===== config.mk =====
export PLATFORM = asap7
export DESIGN_NAME = mem_access_stage
export DESIGN_NICKNAME = d
export VERILOG_FILES = /design/src/rtl/define.sv /design/src/rtl/mem_access_stage_pkg.sv /design/src/rtl/mem_access_stage_mem_wb.sv /design/src/rtl/mem_access_stage.sv
export SDC_FILE = /design/constraint.sdc
export NUM_CORES = 1
export LEC_CHECK = 0
export BUFFER_PORTS_ARGS = -buffer_cell BUFx2_ASAP7_75t_R
export CAP_MARGIN = 30
export CORE_ASPECT_RATIO = 0.6
export CORE_MARGIN = 1
export CORE_UTILIZATION = 40
export CORNER = BC
export CTS_BUF_LIST = BUFx8_ASAP7_75t_R
export DETAILED_ROUTE_END_ITERATION = 16
export HOLD_SLACK_MARGIN = 3.0
export PLACE_DENSITY = 0.78
export SLEW_MARGIN = 0
export SYNTH_ARGS = -nofsm -noshare
export SYNTH_HDL_FRONTEND = slang
export SYNTH_SLANG_ARGS = --single-unit

===== constraint.sdc =====
# times in ps, capacitances in fF
create_clock -name clk -period 160 [get_ports clk]
set_input_delay 40 -clock clk [delete_from_list [all_inputs] [get_ports clk]]
set_output_delay 40 -clock clk [all_outputs]
set_load 3 [all_outputs]

===== src/rtl/define.sv =====
// Global build-wide macros shared by the MEM stage RTL.
//   DATA_WIDTH : width of data words, byte addresses and branch targets
//   RST_VALID  : level of rst that means "in reset"
`ifndef DEFINE_SV
`define DEFINE_SV

`ifndef DATA_WIDTH
`define DATA_WIDTH 32
`endif

`ifndef RST_VALID
`define RST_VALID 1'b1
`endif

`endif


===== src/rtl/mem_access_stage_pkg.sv =====
// Shared definitions for the MEM pipeline stage.
//   - bit positions inside the EX/MEM M and WB control bundles
//   - state encoding of the data-memory access FSM
package mem_access_stage_pkg;

  localparam int M_BRANCH    = 2;
  localparam int M_READ      = 1;
  localparam int M_WRITE     = 0;

  localparam int WB_REGWRITE = 1;
  localparam int WB_MEMTOREG = 0;

  typedef enum logic [1:0] {
    IDLE = 2'd0,
    WAIT = 2'd1,
    DONE = 2'd2
  } state_t;

endpackage


===== src/rtl/mem_access_stage_mem_wb.sv =====
// MEM/WB pipeline register.
// Ports:
//   clk, rst               clock and synchronous reset (active at `RST_VALID)
//   i_stall                insert a bubble: WB control cleared, other fields hold
//   i_kill                 retire the instruction with its WB control cleared
//   i_rdata_en             capture i_rdata into o_rdata this edge
//   i_WB, i_we, i_result   control, destination and ALU result from MEM
//   i_rdata                load data from the MEM read buffer
//   o_WB, o_we, o_result, o_rdata   registered MEM/WB outputs
`ifndef DATA_WIDTH
`define DATA_WIDTH 32
`endif
`ifndef RST_VALID
`define RST_VALID 1'b1
`endif

module mem_wb_reg
  import mem_access_stage_pkg::*;
#(
  parameter int DATA_WIDTH = `DATA_WIDTH
) (
  input  logic                  clk,
  input  logic                  rst,
  input  logic                  i_stall,
  input  logic                  i_kill,
  input  logic                  i_rdata_en,
  input  logic [1:0]            i_WB,
  input  logic [4:0]            i_we,
  input  logic [DATA_WIDTH-1:0] i_result,
  input  logic [DATA_WIDTH-1:0] i_rdata,
  output logic [1:0]            o_WB,
  output logic [4:0]            o_we,
  output logic [DATA_WIDTH-1:0] o_result,
  output logic [DATA_WIDTH-1:0] o_rdata
);

  logic [1:0]            r_wb;
  logic [4:0]            r_we;
  logic [DATA_WIDTH-1:0] r_result;
  logic [DATA_WIDTH-1:0] r_rdata;

  // A stalled cycle must not let the held instruction write back twice,
  // so only the WB control is cleared; the data fields simply hold.
  always_ff @(posedge clk) begin
    if (rst == `RST_VALID) begin
      r_wb     <= '0;
      r_we     <= '0;
      r_result <= '0;
      r_rdata  <= '0;
    end else begin
      if (i_stall) begin
        r_wb <= '0;
      end else begin
        r_wb[WB_REGWRITE] <= i_WB[WB_REGWRITE] & ~i_kill;
        r_wb[WB_MEMTOREG] <= i_WB[WB_MEMTOREG] & ~i_kill;
        r_we              <= i_we;
        r_result          <= i_result;
      end
      if (i_rdata_en) begin
        r_rdata <= i_rdata;
      end
    end
  end

  assign o_WB     = r_wb;
  assign o_we     = r_we;
  assign o_result = r_result;
  assign o_rdata  = r_rdata;

endmodule


===== src/rtl/mem_access_stage.sv =====
// MEM pipeline stage: word loads/stores over a req/ack data bus, branch
// resolution, and the MEM/WB register.
// Ports:
//   clk, rst                      clock, synchronous reset (active at `RST_VALID)
//   i_M, i_WB                     EX/MEM control bundles ({branch,read,write}, {reg_write,mem_to_reg})
//   i_zero_valid                  ALU zero flag
//   i_result, i_we, i_wdata       ALU result / byte address, destination, store data
//   i_imme                        branch target
//   o_stall                       freeze upstream registers and PC
//   o_pcsrc, o_branch_target      branch decision and target
//   dmem_req/wr/addr/wdata        registered data-memory request
//   dmem_rdata, dmem_ack          data-memory response
//   o_WB, o_we, o_result, o_rdata MEM/WB register outputs
//   o_mem_err                     sticky access error flag
`ifndef DATA_WIDTH
`define DATA_WIDTH 32
`endif
`ifndef RST_VALID
`define RST_VALID 1'b1
`endif

module mem_access_stage
  import mem_access_stage_pkg::*;
#(
  parameter int DATA_WIDTH     = `DATA_WIDTH,
  parameter int TIMEOUT_CYCLES = 16
) (
  input  logic                  clk,
  input  logic                  rst,
  input  logic [2:0]            i_M,
  input  logic [1:0]            i_WB,
  input  logic                  i_zero_valid,
  input  logic [DATA_WIDTH-1:0] i_result,
  input  logic [4:0]            i_we,
  input  logic [DATA_WIDTH-1:0] i_wdata,
  input  logic [DATA_WIDTH-1:0] i_imme,
  output logic                  o_stall,
  output logic                  o_pcsrc,
  output logic [DATA_WIDTH-1:0] o_branch_target,
  output logic                  dmem_req,
  output logic                  dmem_wr,
  output logic [DATA_WIDTH-1:0] dmem_addr,
  output logic [DATA_WIDTH-1:0] dmem_wdata,
  input  logic [DATA_WIDTH-1:0] dmem_rdata,
  input  logic                  dmem_ack,
  output logic [1:0]            o_WB,
  output logic [4:0]            o_we,
  output logic [DATA_WIDTH-1:0] o_result,
  output logic [DATA_WIDTH-1:0] o_rdata,
  output logic                  o_mem_err
);

  localparam int CNT_W = (TIMEOUT_CYCLES < 2) ? 1 : $clog2(TIMEOUT_CYCLES);
  localparam logic [CNT_W-1:0] CNT_LAST = CNT_W'(TIMEOUT_CYCLES - 1);

  state_t                r_state;
  state_t                w_state_next;
  logic [CNT_W-1:0]      r_count;
  logic                  r_abort;
  logic                  r_mem_err;
  logic [DATA_WIDTH-1:0] r_rd_buf;
  logic                  r_req;
  logic                  r_wr;
  logic [DATA_WIDTH-1:0] r_addr;
  logic [DATA_WIDTH-1:0] r_wdata;

  logic w_mem_op;
  logic w_illegal;
  logic w_issue;
  logic w_timeout;
  logic w_kill;

  // Only aligned words with exactly one of read/write are legal accesses.
  assign w_mem_op  = i_M[M_READ] | i_M[M_WRITE];
  assign w_illegal = w_mem_op & ((i_result[1:0] != 2'b00) | (i_M[M_READ] & i_M[M_WRITE]));
  assign w_issue   = (r_state == IDLE) & w_mem_op & ~w_illegal;
  // Ack wins over timeout when both land in the last WAIT cycle.
  assign w_timeout = (r_state == WAIT) & ~dmem_ack & (r_count == CNT_LAST);
  assign w_kill    = r_abort | w_illegal;

  assign o_pcsrc         = i_M[M_BRANCH] & i_zero_valid;
  assign o_branch_target = i_imme;

  always_comb begin
    w_state_next = r_state;
    o_stall      = 1'b0;
    case (r_state)
      IDLE: begin
        if (w_issue) begin
          o_stall      = 1'b1;
          w_state_next = WAIT;
        end
      end
      WAIT: begin
        o_stall = 1'b1;
        if (dmem_ack || w_timeout) begin
          w_state_next = DONE;
        end
      end
      DONE: begin
        w_state_next = IDLE;
      end
      default: begin
        w_state_next = IDLE;
      end
    endcase
  end

  always_ff @(posedge clk) begin
    if (rst == `RST_VALID) begin
      r_state <= IDLE;
    end else begin
      r_state <= w_state_next;
    end
  end

  // Bus request, timeout counter, abort and error tracking. An ack seen
  // outside WAIT (e.g. after a timeout) falls through untouched.
  always_ff @(posedge clk) begin
    if (rst == `RST_VALID) begin
      r_req     <= 1'b0;
      r_wr      <= 1'b0;
      r_addr    <= '0;
      r_wdata   <= '0;
      r_count   <= '0;
      r_abort   <= 1'b0;
      r_mem_err <= 1'b0;
      r_rd_buf  <= '0;
    end else begin
      case (r_state)
        IDLE: begin
          if (w_issue) begin
            r_req   <= 1'b1;
            r_wr    <= i_M[M_WRITE];
            r_addr  <= i_result;
            r_wdata <= i_wdata;
            r_count <= '0;
          end else if (w_illegal) begin
            r_mem_err <= 1'b1;
          end
        end
        WAIT: begin
          if (dmem_ack) begin
            r_req    <= 1'b0;
            r_rd_buf <= dmem_rdata;
          end else if (w_timeout) begin
            r_req     <= 1'b0;
            r_abort   <= 1'b1;
            r_mem_err <= 1'b1;
          end else begin
            r_count <= r_count + CNT_W'(1);
          end
        end
        DONE: begin
          r_abort <= 1'b0;
        end
        default: begin
          r_req <= 1'b0;
        end
      endcase
    end
  end

  assign dmem_req   = r_req;
  assign dmem_wr    = r_wr;
  assign dmem_addr  = r_addr;
  assign dmem_wdata = r_wdata;
  assign o_mem_err  = r_mem_err;

  mem_wb_reg #(
    .DATA_WIDTH(DATA_WIDTH)
  ) u_mem_wb (
    .clk        (clk),
    .rst        (rst),
    .i_stall    (o_stall),
    .i_kill     (w_kill),
    .i_rdata_en (r_state == DONE),
    .i_WB       (i_WB),
    .i_we       (i_we),
    .i_result   (i_result),
    .i_rdata    (r_rd_buf),
    .o_WB       (o_WB),
    .o_we       (o_we),
    .o_result   (o_result),
    .o_rdata    (o_rdata)
  );

endmodule


==> flow_summary.ini, run 1 <==
[drt]
drtAntennaViolNets = 0
postRouteWirelength_mm = 2.65
post_drt_wl_per_cell_microns = 2.28
drt-pass1-iter-count = 3
drc = 0
drtIter0Drc = 217
viasPerCell = 7.00
num_vias = 8132

[clock_network]
path_clk_slew_ps = 14
clock_path_buffers = 2
cts_root_buf = BUFx8
h-tree-depth = 4
ctsHoldBuffers = 0
clock_latency_ps = 48
clock_sinks = 177
cts-buffers-inserted = 17
cts_tree = built

[outcome]
violations = setup timing
status = finished, violations left

[finish]
multi_input_area_sq_um = 42.6
drive_gt1_frac = 0.618
fill_cells = 1189
final_common_cell = BUFx2
nets = 1204
final_cell_mix = BUFx2 (240), DFFHQNx1 (177), OA211x2 (166), INVx1 (150), OR2x2 (62)
seqCellArea_sq_um = 51.6
diodes = 0
area_growth_pct = 31.9

[sta]
setup_ws_ps = -32.0
rsz0062_at_grt = true
slew_viol_final = 0
worst_hold_slack_ps = 9.37
final_hold_viol_count = 0
period_share = 1.20
max_slew_margin = 0.793
max_freq_mhz = 5210
finalSetupViolCount = 154
timing.final.crit_period_ps = 192
worstMarginPinSlew_ps = 66.2
fin_skew_ps = 3.24

[critical_path]
cpPeakStageDelay_ps = 42
required_ps = 120
cp_max_fo = 2
endpoint_kind = output port
startpoint_type = flop
crit_path_top_delay_cell = DFFHQNx1
worstPathCellList = INVx2, AO21x2, NAND2x2, INVx3, BUFx6f
crit_type = flop to output port
worstPathArrival_ps = 152

[floorplan]
num_io_pins = 314
dieHeight_microns = 14.5
die_x_microns = 22.9
core-area_sq_um = 259
num_rows = 46
start_util = 0.404
dieArea_sq_um = 333

[synth]
syn-num-nets = 940
synthFlopType = DFFHQNx1
postSynth.asyncResetShare = 0
netlist_instances = 798
synthDistinctLibCells = 29
avgSynthCellArea_sq_um = 0.131
synth-seq-cells = 177
ys_seq_area_frac = 0.493
yosys_warnings = 1
syn_area_sq_um = 105

[pwr]
peakVddDrop_uv = 9470
p_leak_nw = 102
powerDensity_nw_per_um2 = 26200

[global_routing]
grt_use_total = 0.0919
grt_pass1_vias = 7412
grt_pass1_wl_mm = 3.86
grt-ovfl-total = 0
grt_max_degree = 41

[min_path]
hp-class = input pin to flop

[placed_design]
place_hpwl_mm = 1.82
gp_congestion = 0.558
port_buffers = 249
dp_slack_ps = -40.4

[flow_run]
cap_violations = 0
## metal layers
layer	GRT usage	up-vias	wire, microns
M3	0.154	585	1080
M5	0.0276	18	119
M6	0.00302	0	8
M2	0.223	4239	1080
M7	0	-	0
M4	0.0473	194	366
M1	-	3096	-
## final timing paths
check / start / to / slack (ps) / depth (start not counted)
setup reg to reg: r_state[0] / r_rd_buf[26] / -21 / 7
hold / removal: i_WB[0] / u_mem_wb.o_WB[0] / 9 / 2
hold reg to reg: r_count[3] / r_count[3] / 42 / 1
setup / recovery: r_state[0] / o_stall / -32 / 5
## metrics by stage
stage	utilization	instances	cell area (sq um)	power, mW	setup TNS [ps]
global placement	0.477	1096	124	2.49	-3278
global route	0.534	1162	138	3.71	-2235
floorplan	-	798	106	2.33	-416
detailed placement	0.477	1096	124	2.50	-3418
finish	0.534	1162	138	3.63	-1504
CTS	0.507	1145	131	3.58	-1345
## state kept, by name, summed over array words and instances, names as in the netlist
| name | count |
|---|---|
| dmem_addr | 32 |
| dmem_req | 1 |
| dmem_wdata | 32 |
| dmem_wr | 1 |
| o_mem_err | 1 |
| r_abort | 1 |
| r_count | 4 |
| r_rd_buf | 32 |
| r_state | 2 |
| u_mem_wb.o_WB | 2 |
| u_mem_wb.o_rdata | 32 |
| u_mem_wb.o_result | 32 |
| u_mem_wb.o_we | 5 |
## layout make-up
| class | instances | share of cell area |
|---|---|---|
| clock buffers | 17 | 0.0215 |
| clock inverters | 10 | 0.00464 |
| inverters | 151 | 0.0483 |
| multi-input cells | 379 | 0.309 |
| flip-flops and latches | 177 | 0.374 |
| well taps | 92 | 0.0194 |
| repair buffers | 336 | 0.224 |
## worst max-delay path, delay by kind of cell, from the launching register on
kind | cells | cell delay [ps]
DFF | 1 | 42
and+or+nand+nor | 1 | 12
buffers and inverters | 3 | 26
AOI/OAI and AO/OA | 1 | 22
## cell usage after synthesis, drive strengths merged, types with 3 or more instances
library cell | count | area, sq um
AND2 | 6 | 0.525
AND3 | 4 | 0.467
AO21 | 37 | 3.24
AOI21 | 4 | 0.467
BUF | 92 | 7.51
DFFHQN | 177 | 51.6
INV | 151 | 6.62
NAND2 | 71 | 6.27
NOR2 | 5 | 0.437
OA21 | 3 | 0.306
OA211 | 166 | 19.4
OR2 | 62 | 5.42
OR3 | 7 | 0.612
## report_power, final
group	switching, mW	internal, mW
registers	0.0378	1.80
clock network	0.585	0.504
logic	0.333	0.366
## cell families (layout without fill, tap and decap cells)
group / after synthesis / in the layout / share of synthesized area
AOI/OAI and AO/OA: 213 / 213 / 0.228
xor gates and xnor gates: 1 / 1 / 0.00153
adders and majority gates: 1 / 1 / 0.00125
buffers and inverters: 243 / 514 / 0.135
DFF: 177 / 177 / 0.493
and+or+nand+nor: 163 / 164 / 0.142
## what timing repair did
action / CTS / global route
cloned: 7 / 11
endpoints found under the setup margin: 103 / 173
pin swaps: 7 / 16
resized for setup: 52 / 97
setup buffers: 16 / 11
Note: power is estimated with default switching activity, not from simulation.
==> run 2: changes to the inputs <==
CORE_ASPECT_RATIO = 0.7   (was 0.6)
==> run 2 against run 1 <==
  * The run still ends with setup timing unresolved
  * Hold slack hardly changed
  * Sequential share of layout area is 0.15 points lower
  * Global-route usage is 0.11 points lower
  * Clock skew is 0.13 ps lower
  * Maximum frequency is 1.6% lower
  * Power is 3.8% higher
  * Combinational power is 1% lower
  * Clock power is 14% higher
  * Worst setup slack worse by 3.1 ps
  * Die area is 0.33% lower
  * Largest cell class unchanged
  * Largest power group unchanged
==> flow_summary.ini, run 2 (synthesis results as in run 1) <==
[pwr]
power_mw = 3.76
p_leak_nw = 102
powerDensity_nw_per_um2 = 27100
peakVddDrop_uv = 10400

[finish]
fill_cells = 1245
diodes = 0
stdcell_area_sq_um = 139
final_util = 0.544
final_cell_mix = BUFx2 (246), DFFHQNx1 (175), OA211x2 (166), INVx1 (149), OR2x2 (62)
nets = 1213
final_common_cell = BUFx2
drive_gt1_frac = 0.616
area_growth_pct = 32.5

[critical_path]
required_ps = 120
endpoint_kind = output port
startpoint_type = flop
crit_type = flop to output port
cp_max_fo = 2
worstPathArrival_ps = 155

[drt]
post_drt_wl_per_cell_microns = 2.23
num_vias = 8165
postRouteWirelength_mm = 2.63
wl_m4_microns = 386
drt-pass1-iter-count = 4
m3_length_mm = 1.11
m2_length_mm = 1.02
drtIter0Drc = 162
viasPerCell = 6.91
drc = 0
drtAntennaViolNets = 0

[floorplan]
start_util = 0.411
core-area_sq_um = 255
num_rows = 49
dieArea_sq_um = 331
dieHeight_microns = 15.5
num_io_pins = 314
die_x_microns = 21.3

[sta]
rsz0062_at_grt = true
final_hold_viol_count = 0
finalSetupViolCount = 139
max_freq_mhz = 5130
fin_skew_ps = 3.11
timing.final.crit_period_ps = 195
period_share = 1.22
worstMarginPinSlew_ps = 59.6
slew_viol_final = 0
max_slew_margin = 0.814
worst_hold_slack_ps = 9.36
setup_ws_ps = -35.1
tns_ps = -3266

[global_routing]
grt_pass1_wl_mm = 3.86
grt_use_total = 0.0907
grt-ovfl-total = 0
grt_pass1_vias = 7458
grt_max_degree = 36

[clock_network]
path_clk_slew_ps = 14
clock_latency_ps = 49
clock_path_buffers = 2
h-tree-depth = 4
cts_tree = built
cts_root_buf = BUFx8
cts-buffers-inserted = 17
clock_sinks = 177

[placed_design]
gp_congestion = 0.547
port_buffers = 249
place_hpwl_mm = 1.81
place_area_sq_um = 125

[outcome]
status = finished, violations left
violations = setup timing

[flow_run]
cap_violations = 0

[min_path]
hp-class = input pin to flop
-- run 2: cell types whose count changed in the layout (fill, tap and decap cells not counted), moves of 3 or more --
| cell | delta |
|---|---|
| NAND2x2 | -7 |
| NAND2x1 | +7 |
| BUFx2 | +6 |
| BUFx8 | +4 |
| BUFx12f | -5 |
| BUFx6f | +6 |
| BUFx3 | -3 |
-- run 2: critical path, cell delays in order (launching register included) --
cell	delay, ps
DFFHQNx2	46
INVx2	7
AO21x2	22
NAND2x2	11
INVx3	6
BUFx6f	13
-- run 2: layer usage --
metal	up-vias	part of all wire	global-route usage
M5	30	0.042	0.0258
M6	0	0.0030	0.00265
M3	623	0.42	0.159
M7	-	0	0
M2	4231	0.39	0.212
M1	3124	-	-
M4	157	0.15	0.0493
-- run 2: layout make-up --
type,instances,area (sq um),share of cell area
clock buffer,21,3.67,0.0265
multi-input combinational,381,42.2,0.304
sequential,177,51.6,0.372
timing repair buffer,343,31.0,0.223
clock inverter,11,0.758,0.00546
inverter,151,6.68,0.0481
tap,98,2.86,0.0206
-- run 2: worst paths after layout --
kind | from | endpoint | slack [ps] | cells after the start
hold / removal | i_WB[0] | u_mem_wb.o_WB[0] | 9 | 2
hold reg to reg | r_abort | u_mem_wb.o_WB[1] | 42 | 1
setup reg to reg | r_state[0] | dmem_wdata[13] | -34 | 7
setup / recovery | r_state[0] | o_stall | -35 | 5
-- run 2: power by group --
part / switching [mW] / internal, mW
Clock: 0.618 / 0.620
Combinational: 0.330 / 0.360
Sequential: 0.0375 / 1.80
-- run 2: what timing repair did --
action | in CTS | in global routing
hold endpoints to repair | 1 | 0
hold buffers | 1 | 0
setup buffers | 7 | 10
gates cloned | 12 | 13
endpoints found under the setup margin | 168 | 169
pin swaps | 4 | 33
gates resized for setup | 36 | 93
-- run 2: per-stage QoR --
stage                     setup slack, ps  std cells
after floorplan                     -13.3        798
after global placement              -33.4       1110
after detailed placement            -34.9       1110
after CTS                           -36.8       1161
after global routing                -40.3       1182
final                               -35.1       1182
==> run 3: changes to the inputs <==
PLACE_DENSITY = 0.76   (was 0.78)
clock period = 230 ps   (was 160 ps; I/O delays follow)
==> run 3 against run 2 <==
  * The run now ends clean
  * Via count is 6.0% lower
  * Sequential share of layout area grew 3.5 points
  * Flip-flop and latch count stayed put
  * Core utilization shrank 4.7 points
  * Cell count down 5.7%
  * Clock power is 29% lower
  * Hold slack improved by 13 ps
  * Count of clock-buffer cells in the layout down 2
  * Register-to-register slack improved by 76 ps
  * Worst setup slack gained 43 ps
  * Critical endpoint unchanged
==> flow_summary.ini, run 3 (synthesis results as in run 1) <==
[outcome]
status = completed

[floorplan]
start_util = 0.411
dieHeight_microns = 15.5
num_io_pins = 314
num_rows = 49
dieArea_sq_um = 331
core-area_sq_um = 255
die_x_microns = 21.3

[global_routing]
grt_use_total = 0.0852
grt_pass1_vias = 7045
grt_pass1_wl_mm = 3.61
grt-ovfl-total = 0
grt_max_degree = 71

[sta]
rsz0062_at_grt = false
fin_skew_ps = 3.41
max_slew_margin = 0.744
slew_viol_final = 0
final_hold_viol_count = 0
finalSetupViolCount = 0
worstMarginPinSlew_ps = 82.0
period_share = 0.967
timing.final.crit_period_ps = 222
tns_ps = 0
max_freq_mhz = 4500

[placed_design]
port_buffers = 249
dp.cells = 1075
place_hpwl_mm = 1.72
place_area_sq_um = 121
gp_congestion = 0.569

[finish]
area_growth_pct = 21.2
drive_gt1_frac = 0.550
stdcell_area_sq_um = 127
nets = 1146
final_common_cell = BUFx2
final_cell_mix = BUFx2 (248), DFFHQNx1 (176), OA211x2 (166), INVx1 (148), NAND2x1 (70)
final_cells = 1115
diodes = 0

[critical_path]
worstPathCellList = INVx3, AO21x2, NAND2x2, INVx2, BUFx3
startpoint_type = flop
cp-startpoint = r_state[0]
r2r_start = r_state[1]
required_ps = 173
worstPathArrival_ps = 165
cp_max_fo = 6
endpoint_kind = output port
crit_type = flop to output port
crit_path_top_delay_cell = DFFHQNx2
cpPeakStageDelay_ps = 47

[pwr]
powerDensity_nw_per_um2 = 20300
peakVddDrop_uv = 5900
p_leak_nw = 84.4

[drt]
postRouteWirelength_mm = 2.37
num_vias = 7676
drt-pass1-iter-count = 3
drc = 0
post_drt_wl_per_cell_microns = 2.13
drtIter0Drc = 195
drtAntennaViolNets = 0
viasPerCell = 6.88

[clock_network]
clock_latency_ps = 49
ctsHoldBuffers = 0
path_clk_slew_ps = 16
clock_path_buffers = 2
cts_tree = built
cts_root_buf = BUFx8
clock_sinks = 177
h-tree-depth = 4
cts-buffers-inserted = 17

[min_path]
hp-class = input pin to flop
hold_start = i_WB[1]

[flow_run]
cap_violations = 0
run 3: worst paths after layout:
kind	end	slack, ps	depth (start not counted)
max	o_stall	8	5
min	u_mem_wb.o_WB[1]	22	2
max reg2reg	u_mem_wb.o_rdata[22]	42	6
min reg2reg	u_mem_wb.o_WB[1]	41	1
run 3: worst max-delay path, delay by kind of cell, from the launching register on:
family	cells	cell delay, ps
AO/OA/AOI/OAI	1	23
flip-flops	1	47
buffers and inverters	3	33
AND/OR/NAND/NOR	1	11
run 3: routing by layer:
| layer | routed length, microns | share of wire | GRT usage | vias up |
|---|---|---|---|---|
| M5 | 123 | 0.052 | 0.0277 | 38 |
| M3 | 903 | 0.38 | 0.134 | 560 |
| M1 | - | - | - | 2985 |
| M4 | 412 | 0.17 | 0.0631 | 160 |
| M6 | 8 | 0.0034 | 0.00435 | 0 |
| M7 | 0 | 0 | 0 | - |
| M2 | 925 | 0.39 | 0.198 | 3933 |
run 3: what timing repair did:
action                     4_1_cts  5_1_grt
gates cloned                     0        0
pin swaps                        0        1
resized for setup                8        2
setup buffers                    2        6
setup endpoints to repair        1        1
run 3: metrics by stage:
step,utilization,hold slack (ps),setup WS (ps),power (mW)
4_1_cts,0.495,21.4,1.15,2.58
3_3_place_gp,0.474,40.5,10.2,1.72
5_1_grt,0.497,20.6,0.169,2.63
2_1_floorplan,-,38.9,10.0,1.61
6_report,0.497,22.3,7.58,2.57
3_5_place_dp,0.474,40.1,12.1,1.72
run 3: area by class of cell:
cell class	instances	area, sq um
Fill cell	1267	128
Multi-Input combinational cell	378	39.0
Sequential cell	177	51.6
Inverter	151	6.66
Clock buffer	19	3.32
Timing Repair Buffer	279	21.5
Clock inverter	13	1.87
Tap cell	98	2.86
run 3: power breakdown:
group / switching [mW] / total (mW) / internal, mW
registers: 0.0229 / 1.27 / 1.25
logic: 0.211 / 0.414 / 0.203
clock network: 0.473 / 0.885 / 0.413
